The PDK used here is ASAP7 with modified .lib files: the timing, capacitance and power values were changed, while the .lef, .gds and wire RC files are unchanged. All results below are for the modified .lib, and differ from what the original PDK gives.

**src/rtl/sr_rw_control.sv**
```systemverilog
// Serial write/readback controller for the configuration shift register.
// Shifts a latched word out on din_sr, captures dout_sr into dout, then strobes load_sr.
module sr_rw_control #(
  parameter int unsigned DATA_WIDTH  = 170,
  parameter int unsigned CNT_WIDTH   = 8,
  parameter int unsigned DIV_WIDTH   = 8,
  parameter int unsigned LOAD_CYCLES = 2
) (
  input  logic                  clk,
  input  logic                  rst,
  input  logic                  start,
  input  logic                  abort,
  input  logic                  msb_first,
  input  logic [DIV_WIDTH-1:0]  div_cfg,
  input  logic [DATA_WIDTH-1:0] din,
  input  logic                  dout_sr,
  output logic                  din_sr,
  output logic                  clk_sr,
  output logic                  load_sr,
  output logic                  busy,
  output logic                  done,
  output logic [DATA_WIDTH-1:0] dout
);

  localparam int unsigned LdW = (LOAD_CYCLES > 1) ? $clog2(LOAD_CYCLES) : 1;

  localparam logic [2:0] StIdle  = 3'd0;
  localparam logic [2:0] StSetup = 3'd1;
  localparam logic [2:0] StHi    = 3'd2;
  localparam logic [2:0] StLo    = 3'd3;
  localparam logic [2:0] StTail  = 3'd4;
  localparam logic [2:0] StLoad  = 3'd5;
  localparam logic [2:0] StDone  = 3'd6;

  logic [2:0]            state_q;
  logic [DATA_WIDTH-1:0] data_q;
  logic [DATA_WIDTH-1:0] rb_q;
  logic                  msb_q;
  logic [DIV_WIDTH-1:0]  div_q;
  logic [DIV_WIDTH-1:0]  tmr_q;
  logic [CNT_WIDTH-1:0]  bit_cnt_q;
  logic [LdW-1:0]        load_cnt_q;
  logic                  phase_end;

  // Words are held in transmit order: bit 0 is always the next bit on the wire.
  logic [DATA_WIDTH-1:0] din_ord;
  logic [DATA_WIDTH-1:0] rb_ord;

  always_comb begin
    din_ord = '0;
    rb_ord  = '0;
    for (int i = 0; i < DATA_WIDTH; i++) begin
      din_ord[i] = msb_first ? din[DATA_WIDTH-1-i] : din[i];
      rb_ord[i]  = msb_q ? rb_q[DATA_WIDTH-1-i] : rb_q[i];
    end
  end

  assign phase_end = (tmr_q == div_q);

  always_ff @(posedge clk or posedge rst) begin
    if (rst) begin
      state_q    <= StIdle;
      data_q     <= '0;
      rb_q       <= '0;
      msb_q      <= 1'b0;
      div_q      <= '0;
      tmr_q      <= '0;
      bit_cnt_q  <= '0;
      load_cnt_q <= '0;
      din_sr     <= 1'b0;
      clk_sr     <= 1'b0;
      load_sr    <= 1'b0;
      busy       <= 1'b0;
      done       <= 1'b0;
      dout       <= '0;
    end else begin
      done <= 1'b0;
      if (abort && (state_q != StIdle)) begin
        state_q    <= StIdle;
        tmr_q      <= '0;
        bit_cnt_q  <= '0;
        load_cnt_q <= '0;
        din_sr     <= 1'b0;
        clk_sr     <= 1'b0;
        load_sr    <= 1'b0;
        busy       <= 1'b0;
      end else begin
        unique case (state_q)
          StIdle: begin
            if (start && !abort) begin
              data_q    <= din_ord;
              msb_q     <= msb_first;
              div_q     <= div_cfg;
              tmr_q     <= '0;
              bit_cnt_q <= '0;
              din_sr    <= din_ord[0];
              clk_sr    <= 1'b0;
              busy      <= 1'b1;
              state_q   <= StSetup;
            end
          end
          StSetup, StLo: begin
            if (phase_end) begin
              tmr_q   <= '0;
              clk_sr  <= 1'b1;
              state_q <= StHi;
            end else begin
              tmr_q <= tmr_q + 1'b1;
            end
          end
          StHi: begin
            if (phase_end) begin
              tmr_q  <= '0;
              clk_sr <= 1'b0;
              rb_q   <= {dout_sr, rb_q[DATA_WIDTH-1:1]};
              if (bit_cnt_q == CNT_WIDTH'(DATA_WIDTH - 1)) begin
                din_sr  <= 1'b0;
                state_q <= StTail;
              end else begin
                din_sr    <= data_q[1];
                data_q    <= {1'b0, data_q[DATA_WIDTH-1:1]};
                bit_cnt_q <= bit_cnt_q + 1'b1;
                state_q   <= StLo;
              end
            end else begin
              tmr_q <= tmr_q + 1'b1;
            end
          end
          StTail: begin
            if (phase_end) begin
              tmr_q      <= '0;
              load_cnt_q <= '0;
              load_sr    <= 1'b1;
              state_q    <= StLoad;
            end else begin
              tmr_q <= tmr_q + 1'b1;
            end
          end
          StLoad: begin
            if (load_cnt_q == LdW'(LOAD_CYCLES - 1)) begin
              load_sr <= 1'b0;
              busy    <= 1'b0;
              done    <= 1'b1;
              dout    <= rb_ord;
              state_q <= StDone;
            end else begin
              load_cnt_q <= load_cnt_q + 1'b1;
            end
          end
          StDone: state_q <= StIdle;
          default: state_q <= StIdle;
        endcase
      end
    end
  end

endmodule

```
**config.mk**
```make
export PLATFORM = asap7
export DESIGN_NAME = sr_rw_control
export DESIGN_NICKNAME = d
export VERILOG_FILES = /design/src/rtl/sr_rw_control.sv
export SDC_FILE = /design/constraint.sdc
export NUM_CORES = 1
export LEC_CHECK = 0
export ABC_AREA = 1
export BC_NLDM_LIB_FILES = /design/modified/asap7sc7p5t_AO_RVT_FF_nldm_211120.lib /design/modified/asap7sc7p5t_INVBUF_RVT_FF_nldm_220122.lib /design/modified/asap7sc7p5t_OA_RVT_FF_nldm_211120.lib /design/modified/asap7sc7p5t_SIMPLE_RVT_FF_nldm_211120.lib /design/modified/asap7sc7p5t_SEQ_RVT_FF_nldm_220123.lib
export BUFFER_PORTS_ARGS = -buffer_cell BUFx2_ASAP7_75t_R
export CORE_MARGIN = 1
export CORE_UTILIZATION = 33
export CORNER = BC
export CTS_CLUSTER_SIZE = 25
export DETAILED_ROUTE_END_ITERATION = 7
export PLACE_DENSITY = 0.61
export SLEW_MARGIN = 15
export SYNTH_ARGS = -nofsm -noshare
export SYNTH_HDL_FRONTEND = slang
export SYNTH_SLANG_ARGS = --single-unit
```
**constraint.sdc**
```tcl
# times in ps, capacitances in fF
create_clock -name clk -period 2010 [get_ports clk]
set_input_delay 100.5 -clock clk [delete_from_list [all_inputs] [get_ports clk]]
set_output_delay 100.5 -clock clk [all_outputs]
set_load 10 [all_outputs]
```
**asap7_excerpts/config.mk**
```make
# Excerpt of asap7/config.mk
# The design's config.mk overrides what is set with ?=.
export DONT_USE_CELLS          = *x1p*_ASAP7* *xp*_ASAP7*
export DONT_USE_CELLS          += SDF* ICG*
export IO_PLACER_H             ?= M4
export IO_PLACER_V             ?= M5
export MIN_ROUTING_LAYER       ?= M2
export MIN_CLK_ROUTING_LAYER   ?= M4
export MAX_ROUTING_LAYER       ?= M7
```
**asap7_excerpts/tech.lef**
```lef
# Excerpt of asap7/lef/asap7_tech_1x_201209.lef
LAYER M2
  TYPE ROUTING ;
  DIRECTION HORIZONTAL ;
  WIDTH 0.018 ;
  PITCH 0.045 0.036 ;
END M2
LAYER M3
  TYPE ROUTING ;
  DIRECTION VERTICAL ;
  PITCH 0.036 ;
  WIDTH 0.018 ;
END M3
LAYER M4
  TYPE ROUTING ;
  DIRECTION HORIZONTAL ;
  PITCH 0.048 ;
  WIDTH 0.024 ;
END M4
LAYER M5
  TYPE ROUTING ;
  DIRECTION VERTICAL ;
  PITCH 0.048 ;
  WIDTH 0.024 ;
END M5
LAYER M6
  TYPE ROUTING ;
  DIRECTION HORIZONTAL ;
  PITCH 0.064 ;
  WIDTH 0.032 ;
END M6
LAYER M7
  TYPE ROUTING ;
  DIRECTION VERTICAL ;
  PITCH 0.064 ;
  WIDTH 0.032 ;
  TYPE ROUTING ;
  DIRECTION VERTICAL ;
END M7
# Excerpt of asap7/lef/asap7sc7p5t_28_R_1x_220121a.lef
SITE asap7sc7p5t
  CLASS CORE ;
  SIZE 0.054 BY 0.270 ;
END asap7sc7p5t
```
**asap7_excerpts/setRC.tcl**
```tcl
# Excerpt of asap7/setRC.tcl
# Resistance in kohm and capacitance in fF, per um of wire. Final timing uses extracted values instead.
set_layer_rc -layer M2 -resistance 4.62311E-02 -capacitance 1.84542E-01
set_layer_rc -layer M3 -resistance 3.63251E-02 -capacitance 1.53955E-01
set_layer_rc -layer M4 -resistance 2.03083E-02 -capacitance 1.89434E-01
set_layer_rc -layer M5 -resistance 1.93005E-02 -capacitance 1.71593E-01
set_layer_rc -layer M6 -resistance 1.18619E-02 -capacitance 1.76146E-01
set_layer_rc -layer M7 -resistance 1.25311E-02 -capacitance 1.47030E-01
set_wire_rc -signal -resistance 3.23151E-02 -capacitance 1.73323E-01
set_wire_rc -clock -resistance 5.13971E-02 -capacitance 1.44549E-01
```
**asap7_excerpts/modified/cells.lib**
```liberty
/* Modified .lib (not the original ASAP7 values) */
/* An excerpt, not the whole library; the values are the modified ones that the flow read. It holds,
   for a selection of cell families, the type with the most total area after synthesis of the first
   run. It also covers part of the worst setup path after synthesis of the first run. Some of that
   path's arcs have their delay table, with only the index points near the path's slews and loads.
   Where several tables fit an arc's edges, the slowest sets its delay; tables that set no delay on
   this path are left out. The other tables are samples, cut to their first index points. Units and
   nominal conditions, the same in each file, are given once. Everything else is left out. */
/* /design/modified/asap7sc7p5t_AO_RVT_FF_nldm_211120.lib (modified) */
library (asap7sc7p5t_AO_RVT_FF_nldm_211120) {
  delay_model : table_lookup;
  capacitive_load_unit (1,ff);
  leakage_power_unit : "1pW";
  time_unit : "1ps";
  voltage_unit : "1V";
  nom_voltage : 0.77;
  lu_table_template (delay_template_7x7_x1) {
    variable_1 : input_net_transition;
    variable_2 : total_output_net_capacitance;
  }
  power_lut_template (power_template_7x7_x1) {
    variable_1 : input_transition_time;
    variable_2 : total_output_net_capacitance;
  }
  cell (AO21x1_ASAP7_75t_R) {
    area : 0.08748;
    leakage_power () {
      value : 39.3672;
    }
    pin (Y) {
      direction : output;
      function : "(A1 * A2) + (B)";
      internal_power () {
        related_pin : "B";
        when : "(!A1 * !A2)";
        rise_power (power_template_7x7_x1) {
          index_1 ("5, 10, 20");
          index_2 ("0.72, 1.44");
          values ( \
            "0.0660184, 0.0691242", \
            "0.0628485, 0.0654041", \
            "0.0609924, 0.063309" \
          );
        }
      }
    }
    pin (A1) {
      direction : input;
      capacitance : 0.651008;
    }
    pin (A2) {
      direction : input;
      capacitance : 0.665882;
    }
    pin (B) {
      direction : input;
      capacitance : 0.666186;
    }
  }
  cell (AO21x2_ASAP7_75t_R) {
    area : 0.10206;
    pin (Y) {
      direction : output;
      function : "(A1 * A2) + (B)";
      timing () {
        related_pin : "B";
        timing_sense : positive_unate;
        timing_type : combinational;
        when : "(!A1 * !A2)";
        cell_rise (delay_template_7x7_x1) {
          index_1 ("5, 10, 20");
          index_2 ("1.44, 2.88, 5.76");
          values ( \
            "13.6846, 16.2386, 20.9039", \
            "15.4565, 17.9983, 22.6867", \
            "18.5627, 21.0911, 25.7766" \
          );
        }
      }
    }
    pin (A1) {
      direction : input;
      capacitance : 0.650617;
    }
    pin (A2) {
      direction : input;
      capacitance : 0.667336;
    }
    pin (B) {
      direction : input;
      capacitance : 0.667602;
    }
  }
}
/* /design/modified/asap7sc7p5t_INVBUF_RVT_FF_nldm_220122.lib (modified) */
library (asap7sc7p5t_INVBUF_RVT_FF_nldm_211120) {
  lu_table_template (delay_template_7x7_x1) {
    variable_1 : input_net_transition;
    variable_2 : total_output_net_capacitance;
  }
  cell (BUFx12f_ASAP7_75t_R) {
    area : 0.26244;
    pin (Y) {
      direction : output;
      function : "A";
      timing () {
        related_pin : "A";
        timing_sense : positive_unate;
        timing_type : combinational;
        cell_fall (delay_template_7x7_x1) {
          index_1 ("10, 20, 40");
          index_2 ("5.76, 11.52, 23.04, 46.08");
          values ( \
            "21.1978, 23.8726, 28.3657, 36.2914", \
            "25.803, 28.4984, 33.0182, 40.9654", \
            "32.4732, 35.3067, 39.9761, 48.0619" \
          );
        }
      }
    }
    pin (A) {
      direction : input;
      capacitance : 2.70582;
    }
  }
  cell (BUFx2_ASAP7_75t_R) {
    area : 0.0729;
    leakage_power () {
      value : 66.1037;
    }
    pin (Y) {
      direction : output;
      function : "A";
    }
    pin (A) {
      direction : input;
      capacitance : 0.600124;
    }
  }
  cell (INVx1_ASAP7_75t_R) {
    area : 0.04374;
    leakage_power () {
      value : 13.0465;
    }
    pin (Y) {
      direction : output;
      function : "!A";
    }
    pin (A) {
      direction : input;
      capacitance : 0.574321;
    }
  }
  cell (INVx2_ASAP7_75t_R) {
    area : 0.05832;
    pin (Y) {
      direction : output;
      function : "!A";
      timing () {
        related_pin : "A";
        timing_sense : negative_unate;
        timing_type : combinational;
        cell_fall (delay_template_7x7_x1) {
          index_1 ("10, 20, 40");
          index_2 ("2.88, 5.76");
          values ( \
            "9.31731, 13.4995", \
            "11.9132, 17.1227", \
            "15.2796, 22.2354" \
          );
        }
      }
    }
    pin (A) {
      direction : input;
      capacitance : 1.10918;
    }
  }
  cell (INVx3_ASAP7_75t_R) {
    area : 0.0729;
    pin (Y) {
      direction : output;
      function : "!A";
      timing () {
        related_pin : "A";
        timing_sense : negative_unate;
        timing_type : combinational;
        cell_rise (delay_template_7x7_x1) {
          index_1 ("10, 20");
          index_2 ("2.88, 5.76, 11.52");
          values ( \
            "8.76513, 12.0436, 18.3351", \
            "11.4596, 15.7601, 22.431" \
          );
        }
      }
    }
    pin (A) {
      direction : input;
      capacitance : 1.64594;
    }
  }
}
/* /design/modified/asap7sc7p5t_OA_RVT_FF_nldm_211120.lib (modified) */
library (asap7sc7p5t_OA_RVT_FF_nldm_211120) {
  lu_table_template (delay_template_7x7_x1) {
    variable_1 : input_net_transition;
    variable_2 : total_output_net_capacitance;
  }
  power_lut_template (power_template_7x7_x1) {
    variable_1 : input_transition_time;
    variable_2 : total_output_net_capacitance;
  }
  cell (OAI21x1_ASAP7_75t_R) {
    area : 0.11664;
    leakage_power () {
      value : 56.7763;
    }
    pin (Y) {
      direction : output;
      function : "(!A1 * !A2) + (!B)";
      timing () {
        related_pin : "A1";
        timing_sense : negative_unate;
        timing_type : combinational;
        cell_rise (delay_template_7x7_x1) {
          index_1 ("5, 10");
          index_2 ("0.72, 1.44, 2.88");
          values ( \
            "8.46275, 10.5894, 14.7042", \
            "10.1338, 12.2271, 16.3544" \
          );
        }
      }
      internal_power () {
        related_pin : "B";
        when : "(!A1 * A2)";
        rise_power (power_template_7x7_x1) {
          index_1 ("5, 10");
          index_2 ("0.72, 1.44, 2.88");
          values ( \
            "0.273482, 0.27877, 0.286125", \
            "0.267146, 0.270337, 0.27708" \
          );
        }
      }
    }
    pin (A1) {
      direction : input;
      capacitance : 0.904623;
    }
    pin (A2) {
      direction : input;
      capacitance : 0.787612;
    }
    pin (B) {
      direction : input;
      capacitance : 1.00659;
    }
  }
}
/* /design/modified/asap7sc7p5t_SIMPLE_RVT_FF_nldm_211120.lib (modified) */
library (asap7sc7p5t_SIMPLE_RVT_FF_nldm_250407) {
  lu_table_template (delay_template_7x7) {
    variable_1 : input_net_transition;
    variable_2 : total_output_net_capacitance;
  }
  cell (AND2x2_ASAP7_75t_R) {
    area : 0.08748;
    cell_leakage_power : 55.7476;
    leakage_power () {
      value : 55.7476;
    }
    pin (Y) {
      direction : output;
      function : "(A * B)";
    }
    pin (A) {
      direction : input;
      capacitance : 0.446766;
    }
    pin (B) {
      direction : input;
      capacitance : 0.455839;
    }
  }
  cell (AND3x1_ASAP7_75t_R) {
    area : 0.08748;
    pin (Y) {
      direction : output;
      function : "(A * B * C)";
      timing () {
        related_pin : "C";
        timing_sense : positive_unate;
        timing_type : combinational;
        cell_rise (delay_template_7x7) {
          index_1 ("10, 20, 40");
          index_2 ("0.72, 1.44");
          values ( \
            "20.4746, 23.4649", \
            "21.853, 24.8533", \
            "23.8392, 26.9233" \
          );
        }
      }
    }
    pin (A) {
      direction : input;
      capacitance : 0.516124;
    }
    pin (B) {
      direction : input;
      capacitance : 0.483833;
    }
    pin (C) {
      direction : input;
      capacitance : 0.509879;
    }
  }
  cell (NAND2x1_ASAP7_75t_R) {
    area : 0.08748;
    cell_leakage_power : 51.116;
    leakage_power () {
      value : 51.116;
    }
    pin (Y) {
      direction : output;
      function : "(!A) + (!B)";
      timing () {
        related_pin : "A";
        timing_sense : negative_unate;
        timing_type : combinational;
        cell_rise (delay_template_7x7) {
          index_1 ("5, 10, 20");
          index_2 ("0.72, 1.44, 2.88");
          values ( \
            "11.5549, 14.5382, 20.3375", \
            "13.997, 16.9982, 22.8369", \
            "18.3185, 21.8894, 27.9584" \
          );
        }
      }
    }
    pin (A) {
      direction : input;
      capacitance : 0.917133;
    }
    pin (B) {
      direction : input;
      capacitance : 0.918467;
    }
  }
  cell (NOR2x1_ASAP7_75t_R) {
    area : 0.08748;
    cell_leakage_power : 22.4777;
    leakage_power () {
      value : 22.4777;
    }
    pin (Y) {
      direction : output;
      function : "(!A * !B)";
      timing () {
        related_pin : "B";
        timing_sense : negative_unate;
        timing_type : combinational;
        cell_rise (delay_template_7x7) {
          index_1 ("5, 10, 20, 40");
          index_2 ("0.72, 1.44");
          values ( \
            "7.76495, 10.316", \
            "9.55598, 12.2591", \
            "11.8544, 15.4733", \
            "14.9336, 19.6375" \
          );
        }
      }
    }
    pin (A) {
      direction : input;
      capacitance : 1.03497;
    }
    pin (B) {
      direction : input;
      capacitance : 1.04898;
    }
  }
  cell (OR4x1_ASAP7_75t_R) {
    area : 0.10206;
    cell_leakage_power : 27.316;
    leakage_power () {
      value : 27.316;
    }
    pin (Y) {
      direction : output;
      function : "(A) + (B) + (C) + (D)";
      timing () {
        related_pin : "B";
        timing_sense : positive_unate;
        timing_type : combinational;
        cell_fall (delay_template_7x7) {
          index_1 ("10, 20, 40");
          index_2 ("0.72, 1.44, 2.88");
          values ( \
            "26.6607, 29.7662, 34.8433", \
            "28.9723, 32.0701, 37.1495", \
            "33.1302, 36.3485, 41.5048" \
          );
        }
      }
    }
    pin (A) {
      direction : input;
      capacitance : 0.459851;
    }
    pin (B) {
      direction : input;
      capacitance : 0.429551;
    }
    pin (C) {
      direction : input;
      capacitance : 0.428634;
    }
    pin (D) {
      direction : input;
      capacitance : 0.44131;
    }
  }
  cell (TIEHIx1_ASAP7_75t_R) {
    area : 0.04374;
    cell_leakage_power : 0.432423;
    leakage_power () {
      value : 0.432423;
    }
    pin (H) {
      direction : output;
      function : "1";
    }
  }
  cell (XOR2x2_ASAP7_75t_R) {
    area : 0.16038;
    cell_leakage_power : 99.3636;
    leakage_power () {
      value : 99.3636;
    }
    pin (Y) {
      direction : output;
      function : "(A * !B) + (!A * B)";
      timing () {
        related_pin : "A";
        timing_sense : non_unate;
        timing_type : combinational;
        cell_rise (delay_template_7x7) {
          index_1 ("5, 10, 20");
          index_2 ("1.44, 2.88");
          values ( \
            "41.5435, 46.1929", \
            "44.1824, 48.8393", \
            "48.7718, 53.4326" \
          );
        }
      }
    }
    pin (A) {
      direction : input;
      capacitance : 0.946035;
    }
    pin (B) {
      direction : input;
      capacitance : 1.02765;
    }
  }
}
/* /design/modified/asap7sc7p5t_SEQ_RVT_FF_nldm_220123.lib (modified) */
library (asap7sc7p5t_SEQ_RVT_FF_nldm_220123) {
  lu_table_template (delay_template_7x7) {
    variable_1 : input_net_transition;
    variable_2 : total_output_net_capacitance;
  }
  power_lut_template (passive_power_template_7x1) {
    variable_1 : input_transition_time;
  }
  cell (DFFASRHQNx1_ASAP7_75t_R) {
    area : 0.37908;
    leakage_power () {
      value : 83.8952;
    }
    pin (QN) {
      direction : output;
      function : "IQN";
      timing () {
        related_pin : "CLK";
        timing_sense : non_unate;
        timing_type : rising_edge;
        cell_rise (delay_template_7x7) {
          index_1 ("5, 10");
          index_2 ("0.72, 1.44");
          values ( \
            "66.499, 72.8564", \
            "69.2262, 75.6018" \
          );
        }
      }
    }
    pin (CLK) {
      direction : input;
      capacitance : 0.508184;
      internal_power () {
        when : "(!D * !RESETN * !SETN * !QN)";
        rise_power (passive_power_template_7x1) {
          index_1 ("5, 10");
          values ( \
            "0.2007, 0.197796" \
          );
        }
      }
    }
    pin (D) {
      direction : input;
      capacitance : 0.629663;
    }
    pin (RESETN) {
      direction : input;
      capacitance : 0.810938;
    }
    pin (SETN) {
      direction : input;
      capacitance : 1.1761;
    }
    ff (IQN,IQNN) {
      clear : "!SETN";
      clocked_on : "CLK";
      next_state : "!D";
      preset : "!RESETN";
    }
  }
}
```
(results with the modified .lib)
# Cells and area after synthesis of the first run, for the excerpt's cell types
[synth_cell_usage]
columns = ["cell_type", "count", "total_area_um2"]
rows = [
  ["DFFASRHQNx1", 543, 205.840],
  ["OAI21x1", 374, 43.623],
  ["AO21x1", 433, 37.879],
  ["NAND2x1", 357, 31.230],
  ["INVx1", 629, 27.512],
  ["NOR2x1", 205, 17.933],
  ["BUFx2", 200, 14.580],
  ["AO21x2", 100, 10.206],
  ["BUFx12f", 12, 3.149],
  ["AND2x2", 14, 1.225],
  ["AND3x1", 10, 0.875],
  ["OR4x1", 8, 0.816],
  ["XOR2x2", 2, 0.321],
  ["INVx2", 5, 0.292],
  ["INVx3", 1, 0.073],
  ["TIEHIx1", 1, 0.044],
  ["other types (13)", 410, 47.006],
  ["all cells", 3304, 442.605],
]

# Worst setup path after synthesis of the first run, arc by arc
# OpenSTA, ideal clock, no wires.
[synth_launch]
kind = "in2reg"
port_arrival_ps = 100.5
[synth_arcs]
columns = ["cell_type", "arc", "edges", "input_transition_ps", "fanout", "load_cap_fF", "cell_delay_ps", "t_out_ps"]
rows = [
  ["BUFx6f", "A -> Y", "fall -> fall", 0.0, 10, 8.71, 19.9, 120.4],
  ["INVx3", "A -> Y", "fall -> rise", 16.5, 4, 2.91, 10.6, 130.9],
  ["AND3x1", "C -> Y", "rise -> rise", 12.6, 1, 1.39, 23.6, 154.5],
  ["BUFx6f", "A -> Y", "rise -> rise", 15.3, 6, 5.42, 23.9, 178.4],
  ["INVx2", "A -> Y", "rise -> fall", 13.7, 4, 3.18, 10.8, 189.2],
  ["OR4x1", "B -> Y", "fall -> fall", 13.2, 1, 1.38, 30.3, 219.4],
  ["BUFx6f", "A -> Y", "fall -> fall", 14.5, 7, 9.18, 27.5, 247.0],
  ["BUFx12f", "A -> Y", "fall -> fall", 17.4, 10, 27.01, 33.2, 280.1],
  ["BUFx12f", "A -> Y", "fall -> fall", 26.3, 10, 10.47, 30.1, 310.3],
  ["NOR2x1", "B -> Y", "fall -> rise", 14.4, 1, 0.66, 10.3, 320.6],
  ["AO21x2", "B -> Y", "rise -> rise", 17.6, 1, 0.63, 16.4, 337.0],
]
[synth_path_end]
arrival_time_ps = 337.0
t_required_ps = 1983.4
setup_slack_ps = 1646.5

(results with the modified .lib)
==> flow_summary.toml, run 1 <==
[synth]
synth.area.top_cells = "DFFASRHQNx1 (47%), OAI21x1 (9.9%), OA211x2 (8.9%)"
syn_area_um2 = 443
ys_types = 29
synth_seq_area_share = 0.465
synth_top_cell_area_share = 0.465
ys_warn_count = 1
synth-seq-cells = 543
syn_area_per_cell_um2 = 0.134
syn_inst = 3304
synth_largest_area_cell = "DFFASRHQNx1"

[layout]
antennaDiodeCount = 0
drive_gt1_frac = 0.257
nNetsFinal = 4357
design_area_um2 = 511
fillCellCount = 6583
area_growth_pct = 15.6

[sta]
timing.setup.tns_ps = 0
drv_slew = 0
finalClockSkew_ps = 16.4
rsz0062_at_grt = "false"
min_period_ps = 772
worst_pin_slew_ps = 266
fin_crit_sh = 0.384
max_freq_mhz = 1290
finalHoldViolCount = 0
relSlewSlack = 0.168
setup_viol = 0

[die]
initial_core_util = 0.332
rows = 135
die_w_um = 38.6
core_area_um2 = 1330
dieArea_um2 = 1490
fp.dieH_um = 38.6
io_pins = 359

[routing]
viasPerCell = 6.89
dr.first_iter.drc_count = 713
routedWlPerCell_um = 2.13
vias = 31200
firstDrtPassIters = 4
remaining_drc_errors = 0
drt-total-wl_um = 9670
ant_nets = 0

[worst_setup_path]
start_kind = "flop"
crit_path_top_delay_cell = "DFFASRHQNx1"
worstPathCellList = "AND3x4 -> BUFx16f -> INVx2 -> OAI22x1 -> BUFx6f -> NOR2x1 -> INVx4 -> BUFx16f -> BUFx6f -> OAI21x1"
endpoint_kind = "flop"
rrSetupSlack_ps = 1238
timing.rr.end = "data_q[133]"
critical_path_class = "flop to flop"
r2r-start = "state_q[0]"
cp_max_fo = 82
r2r_cells = 10
cp-endpoint = "data_q[133]"
critPathRequiredTime_ps = 2106
slowest_delay_ps = 112
critPathLaunch = "state_q[0]"
cp.arrival_ps = 869

[power_and_ir_drop]
switchingPower_w = 0.000534
p_clk_frac = 0.268
ir_drop_mv = 1.03
power_frac_seq = 0.256
combPwrFrac = 0.477
internal-power_w = 0.000527
power.density_nw_per_um2 = 2080
p_sw_frac = 0.503
p_leak_nw = 139

[hold_path]
hp-start = "din[89]"
hold_class = "input pin to flop"

[cts]
postCtsSetupBuffers = 0
path_clk_slew_ps = 25
cts_max_level = 1
cts.sinks = 543
cts_buffers = 30
root_buffer = "BUFx8"
hold_buffers = 146
clkLatencyLatePin_ps = 131
cts_buffer_depth = 3
tritoncts = "done"
ctsResizeCount = 0

[run_status]
outcome = "completed"

[flow_run]
cap_violations = 0

[global_route]
grt_max_degree = 172
grt_pass1_wl_um = 15200
grt_pass1_vias = 27900
grt_overflow_total = 0
grt_use_total = 0.0768

[place]
io_buffers = 358
globalplace.congestion = 0.557
dp_hpwl_um = 6480
placed_area_um2 = 484
metrics by stage:
step           utilization  instances  hold slack (ps)  power (W)  worst slack [ps]
5_1_grt              0.384       4535            0.851    0.00112              1223
2_1_floorplan            -       3846             59.7   0.000705               718
3_3_place_gp         0.363       4320             66.8   0.000760              1242
4_1_cts              0.381       4522           0.0372    0.00106              1217
6_report             0.384       4535             9.33    0.00106              1238
3_5_place_dp         0.363       4320             66.5   0.000764              1234
Yosys cell counts:
master	count
NAND2x1	357
OR2x2	9
OR3x1	2
AOI21x1	6
AND2x2	14
BUFx12f	12
TIEHIx1	1
INVx2	5
OA211x2	339
OR5x1	1
INVx3	1
OR4x1	8
AO21x2	100
INVx1	629
AND4x1	1
OAI21x1	374
BUFx2	200
NOR3x1	1
OA21x2	4
BUFx6f	7
DFFASRHQNx1	543
XNOR2x2	1
BUFx3	32
AND3x1	10
NOR2x1	205
XOR2x2	2
OAI22x1	6
NAND3x1	1
AO21x1	433
how the worst min path moves through the flow:
| stage | endpoint | cells after the start |
|---|---|---|
| global route | data_q[80] | 5 |
| global placement | data_q[169] | 1 |
| detailed placement | data_q[169] | 1 |
| CTS | data_q[15] | 5 |
| floorplan | din_sr | 1 |
| finish | data_q[80] | 5 |
layout make-up:
class | instances | area, µm² | area share
Multi-Input combinational cell | 1874 | 187 | 0.367
Timing Repair Buffer | 546 | 43.3 | 0.0846
Tie cell | 543 | 23.8 | 0.0464
Clock buffer | 36 | 10.7 | 0.0209
Sequential cell | 543 | 206 | 0.402
Inverter | 635 | 28.1 | 0.0549
Clock inverter | 20 | 2.51 | 0.00490
Tap cell | 338 | 9.86 | 0.0193
power groups by stage:
| stage | logic (W) | registers, W | clock network [W] |
|---|---|---|---|
| after floorplan | 0.000433 | 0.000273 | 0 |
| after global placement | 0.000484 | 0.000276 | 0 |
| after detailed placement | 0.000489 | 0.000275 | 0 |
| after CTS | 0.000500 | 0.000271 | 0.000291 |
| after global routing | 0.000540 | 0.000276 | 0.000302 |
| final | 0.000506 | 0.000271 | 0.000284 |
logic make-up after synthesis:
logic type	Yosys count	share of synthesized area
AND/OR/NAND/NOR	609	0.121
flip-flops	543	0.465
XOR/XNOR	3	0.00109
AO/OA/AOI/OAI	1262	0.301
other	1	0.0000988
buffers and inverters	886	0.112
critical path: cells and delay by family, from the launching register on:
family,cells,cell delay (ps)
compound gates,2,52
simple gates,2,85
flops,1,112
buf+inv,6,372
layer usage:
metal | GRT usage | vias up | wire [µm]
M7 | 0 | - | 0
M6 | 0 | 0 | 0
M5 | 0.0151 | 0 | 299
M4 | 0.0205 | 215 | 932
M3 | 0.146 | 1485 | 4470
M2 | 0.196 | 17600 | 3970
M1 | - | 11900 | -
cells in the final DEF, fill, tap and decap left out, types with 5 or more instances in the layout:
master	Yosys	routed
AO21x1	433	433
DFFASRHQNx1	543	543
AND3x1	10	9
OA211x2	339	339
BUFx3	32	20
TIEHIx1	1	543
AOI21x1	6	6
NAND2x1	357	357
OAI22x1	6	6
NOR2x1	205	204
BUFx8	0	6
OR4x1	8	7
BUFx6f	7	9
AND2x2	14	14
AO21x2	100	100
BUFx16f	0	40
OR2x2	9	9
INVx4	0	7
INVx3	1	5
BUFx2	200	506
INVx1	629	632
OAI21x1	374	374
flip-flops by register name, summed over array words and instances, names as in the netlist, 3 cells and up:
signal,cells
div_q,8
tmr_q,8
dout,170
rb_q,170
bit_cnt_q,8
state_q,3
data_q,169
Power figures use the tool's default switching activity.
==> run 2, diff against run 1 <==
- PLACE_DENSITY: 0.61 -> 0.63
- clock period: 2010 -> 660 ps (I/O delays scaled with it)
(results with the modified .lib)
==> run 2 against run 1 <==
  * Combinational power rose to 3.7 times the previous value
  * Core utilization rose by 4.4 points
  * Sequential power rose to 3.1 times the previous value
  * Global-route usage up 0.68 points
  * Die area unchanged
==> flow_summary.toml, run 2 (synthesized netlist as in run 1, its figures left out) <==
[layout]
reg_top3 = "dout: 170 flops, rb_q: 170 flops, data_q: 169 flops"
area_growth_pct = 28.8
layout_common_cells = "BUFx2 (1277), INVx1 (629), DFFASRHQNx1 (543), TIEHIx1 (543), AO21x1 (433)"
nNetsFinal = 5143
regArea_um2 = 206
drive_gt1_frac = 0.374
fillCellCount = 6387
mostFrequentLayoutCell = "BUFx2"
antennaDiodeCount = 0
multi_input_area_um2 = 187

[worst_setup_path]
cp.arrival_ps = 651
crit_path_top_delay_cell = "DFFASRHQNx1"
path_common_cell = "BUFx2"
cp-endpoint = "data_q[114]"
slowest_delay_ps = 112
r2r_cells = 7
endpoint_kind = "flop"
r2r-start = "state_q[0]"
critPathLaunch = "state_q[0]"
critical_path_class = "flop to flop"
timing.rr.end = "data_q[114]"
cp_max_fo = 92
start_kind = "flop"
critPathRequiredTime_ps = 760
worstPathCellList = "AND3x4 -> BUFx3 -> BUFx6f -> AO21x1 -> BUFx2 -> OAI21x1 -> BUFx2"
rrSetupSlack_ps = 109

[power_and_ir_drop]
p_total_w = 0.00364
internal-power_w = 0.00188
p_leak_nw = 169
power.density_nw_per_um2 = 6370
p_sw_frac = 0.483
switchingPower_w = 0.00176
power_frac_seq = 0.229
p_clk_frac = 0.252
ir_drop_mv = 3.81
combPwrFrac = 0.518

[sta]
drv_slew = 0
fin_crit_sh = 0.834
rsz0062_at_grt = "false"
finalClockSkew_ps = 16.4
timing.setup.tns_ps = 0
relSlewSlack = 0.166
min_period_ps = 551
setup_viol = 0
max_freq_mhz = 1820
worst_pin_slew_ps = 267
finalHoldViolCount = 0

[routing]
dr.first_iter.drc_count = 803
vias = 35200
viasPerCell = 6.62
remaining_drc_errors = 0
firstDrtPassIters = 4
routedWlPerCell_um = 1.99
ant_nets = 0
drt-total-wl_um = 10600

[die]
fp.dieH_um = 38.6
initial_core_util = 0.332
dieArea_um2 = 1490
rows = 135
die_w_um = 38.6
io_pins = 359
core_area_um2 = 1330

[cts]
path_clk_slew_ps = 26
root_buffer = "BUFx8"
cts.sinks = 543
cts_buffer_depth = 3
cts_buffers = 30
postCtsSetupBuffers = 0
clkLatencyLatePin_ps = 132
cts_max_level = 1
tritoncts = "done"

[global_route]
grt_max_degree = 174
grt_pass1_vias = 32500
grt_overflow_total = 0
grt_pass1_wl_um = 16600
grt_use_total = 0.0836

[place]
io_buffers = 358
globalplace.congestion = 0.547
dp_hpwl_um = 6650

[run_status]
outcome = "completed"

[hold_path]
hold_depth = 8
hold_class = "input pin to flop"

[flow_run]
cap_violations = 0
## run 2: cell count changes in the layout (fill, tap and decap cells not counted), sizes merged
cell,change
BUF,+790
INV,-7
CKINVDC,+3
## run 2: worst min-delay path by stage
| stage | start | endpoint | slack (ps) |
|---|---|---|---|
| floorplan | div_cfg[0] | div_q[0] | 31 |
| global placement | rst | dout[52] | 40 |
| detailed placement | rst | dout[52] | 42 |
| CTS | din[132] | data_q[37] | -60 |
| global route | din[37] | data_q[37] | -0.05 |
| finish | din[33] | data_q[136] | 7 |
## run 2: per-stage QoR
| step | cells | util | worst slack [ps] | cell area [µm²] | hold WS, ps |
|---|---|---|---|---|---|
| global placement | 4340 | 0.365 | 172 | 487 | 40.4 |
| CTS | 5276 | 0.425 | 137 | 566 | -59.7 |
| finish | 5321 | 0.428 | 109 | 570 | 7.39 |
| floorplan | 3846 | - | 37.9 | 466 | 30.7 |
| global route | 5321 | 0.428 | 118 | 570 | -0.0470 |
| detailed placement | 4340 | 0.365 | 174 | 487 | 42.5 |
## run 2: cell type report
| type | instances | area share |
|---|---|---|
| sequential | 543 | 0.361 |
| multi-input combinational | 1874 | 0.329 |
| timing repair buffer | 1332 | 0.176 |
| inverter | 635 | 0.0493 |
| tie | 543 | 0.0416 |
| clock buffer | 40 | 0.0212 |
| tap | 338 | 0.0173 |
| clock inverter | 16 | 0.00476 |
## run 2: power groups by stage
stage	clock, W	sequential, W	combinational [W]
6_report	0.000917	0.000834	0.00188
5_1_grt	0.000972	0.000846	0.00199
4_1_cts	0.000937	0.000832	0.00184
3_5_place_dp	0	0.000845	0.00148
3_3_place_gp	0	0.000846	0.00147
2_1_floorplan	0	0.000823	0.00132
## run 2: metal layers
layer | wire length, µm | GRT usage | part of all wire
M2 | 3950 | 0.195 | 0.37
M3 | 5250 | 0.173 | 0.50
M4 | 1080 | 0.0227 | 0.10
M5 | 315 | 0.0170 | 0.030
M6 | 0 | 0 | 0
M7 | 0 | 0 | 0
## run 2: critical path: cells and delay by family, from the launching register on
| kind | cells | cell delay, ps |
|---|---|---|
| simple gates | 1 | 60 |
| buf+inv | 4 | 190 |
| flops | 1 | 112 |
| compound gates | 2 | 58 |
## run 2: what timing repair did
| action | 4_1_cts | 5_1_grt |
|---|---|---|
| hold buffers | 880 | 41 |
| setup endpoints to repair | 0 | 0 |
| hold endpoints to repair | 624 | 15 |
==> run 3, diff against run 2 <==
- PLACE_DENSITY: 0.63 -> 0.61
- clock period: 660 -> 555 ps (I/O delays scaled with it)
(results with the modified .lib)
==> run 3 against run 2 <==
  * Largest power group unchanged
  * Sequential power grew 18%
  * Cell count up 1.2%
  * Setup slack got worse by 120 ps
  * Fmax shrank 2.0%
  * The flow now finishes with violations (setup timing)
  * Core utilization rose by 0.18 points
  * Critical path type unchanged
  * Critical endpoint is now data_q[40]
  * Highest routed layer is now M6
==> flow_summary.toml, run 3 (synthesized netlist as in run 1, its figures left out) <==
[run_status]
outcome = "finished, violations left"
violations = "setup timing"

[die]
rows = 135
dieArea_um2 = 1490
io_pins = 359
initial_core_util = 0.332
fp.dieH_um = 38.6
die_w_um = 38.6
core_area_um2 = 1330

[routing]
routedWlPerCell_um = 1.98
routed.top_layer = "M6"
firstDrtPassIters = 4
remaining_drc_errors = 0
wl_m4_um = 1060
drt-total-wl_um = 10700
ant_nets = 0
vias = 35400
m3RoutedLength_um = 5220
dr.first_iter.drc_count = 898
viasPerCell = 6.58
wl_m2_um = 4010

[power_and_ir_drop]
p_clk_frac = 0.234
power_frac_seq = 0.228
p_total_w = 0.00433
ir_drop_mv = 3.98
internal-power_w = 0.00224
p_leak_nw = 169
power.density_nw_per_um2 = 7560
combPwrFrac = 0.538
p_sw_frac = 0.483
switchingPower_w = 0.00209

[global_route]
grt_use_total = 0.0843
grt_pass1_vias = 33000
grt_pass1_wl_um = 16700
grt_max_degree = 174
grt_overflow_total = 0

[sta]
min_period_ps = 562
finalClockSkew_ps = 17.4
worst_pin_slew_ps = 310
fin_crit_sh = 1.01
max_freq_mhz = 1780
drv_slew = 0
fin_ws_ps = -6.89
finalHoldViolCount = 0
setup_viol = 8
timing.setup.tns_ps = -26.2
relSlewSlack = 0.0322

[layout]
area_growth_pct = 29.4
final_cells = 5384
fillCellCount = 6546
reg_top3 = "dout: 170 flops, rb_q: 170 flops, data_q: 169 flops"
final_util = 0.430
mostFrequentLayoutCell = "BUFx2"
regArea_um2 = 206
drive_gt1_frac = 0.382
antennaDiodeCount = 0
layout_common_cells = "BUFx2 (1331), INVx1 (631), DFFASRHQNx1 (543), TIEHIx1 (543), AO21x1 (433)"
nNetsFinal = 5206
multi_input_area_um2 = 187

[worst_setup_path]
cp.arrival_ps = 661
start_kind = "flop"
endpoint_kind = "flop"
critPathRequiredTime_ps = 654
critical_path_class = "flop to flop"
cp_max_fo = 98

[hold_path]
hold_class = "input pin to async pin"

[cts]
root_buffer = "BUFx8"
cts.sinks = 543
cts_buffers = 30
cts_max_level = 1
clkLatencyLatePin_ps = 131
postCtsSetupBuffers = 0
cts_buffer_depth = 3
tritoncts = "done"
path_clk_slew_ps = 24

[place]
dp_hpwl_um = 6840
dp.cells = 4348
globalplace.congestion = 0.558
io_buffers = 358

[flow_run]
cap_violations = 0
==> run 3: changes by cell type in the layout (fill, tap and decap cells not counted), sizes merged <==
| cell | change |
|---|---|
| INV | +8 |
| CKINVDC | -5 |
| BUF | +60 |
==> run 3: worst max-delay path: stages, from the launching register on <==
cell and delay, ps:
DFFASRHQNx1 94, INVx2 26, AND3x4 51, INVx2 18, BUFx6f 37, BUFx16f 59
OA211x2 67, BUFx2 24, AO21x1 19, BUFx2 24, OAI21x1 10, BUFx2 24
==> run 3: cell type report <==
| type | instances | share of cell area |
|---|---|---|
| Sequential cell | 543 | 0.359 |
| Multi-Input combinational cell | 1874 | 0.327 |
| Timing Repair Buffer | 1395 | 0.184 |
| Inverter | 635 | 0.0492 |
| Tie cell | 543 | 0.0415 |
| Clock buffer | 37 | 0.0187 |
| Tap cell | 338 | 0.0172 |
| Clock inverter | 19 | 0.00293 |
==> run 3: worst paths after layout <==
kind	cells past startpoint	from	endpoint	slack (ps)
max in group asynchronous	8	rst	rb_q[146]	421
setup reg to reg	11	state_q[1]	data_q[40]	-7
min in group clk	7	div_cfg[3]	div_q[3]	4
hold / removal	7	rst	rb_q[1]	4
hold reg to reg	2	data_q[134]	data_q[133]	68
setup / recovery	11	state_q[1]	data_q[40]	-7
==> run 3: through the flow <==
| step | hold WS [ps] | worst slack (ps) | area (µm²) |
|---|---|---|---|
| 2_1_floorplan | 25.4 | 142 | 466 |
| 3_3_place_gp | 44.7 | 107 | 487 |
| 3_5_place_dp | 45.1 | 107 | 487 |
| 4_1_cts | -67.0 | 57.6 | 565 |
| 5_1_grt | 0.454 | -6.79 | 573 |
| 6_report | 3.94 | -6.89 | 573 |
==> run 3: power by group through the flow <==
stage                     Clock, W  Combinational (W)  Sequential [W]
after global routing       0.00107            0.00246        0.000999
final                      0.00101            0.00233        0.000985
after floorplan                  0            0.00157        0.000975
after CTS                  0.00103            0.00224        0.000982
after global placement           0            0.00175        0.000999
after detailed placement         0            0.00177        0.000998
==> run 3: metal layers <==
metal	GRT usage	vias up
M3	0.173	1818
M5	0.0192	6
M4	0.0239	272
M7	0	-
M6	0.000290	0
M1	-	13600
M2	0.195	19800
==> run 3: repair_timing <==
action | CTS | global route
hold endpoints to repair | 558 | 28
setup endpoints to repair | 0 | 2
hold buffers | 886 | 89
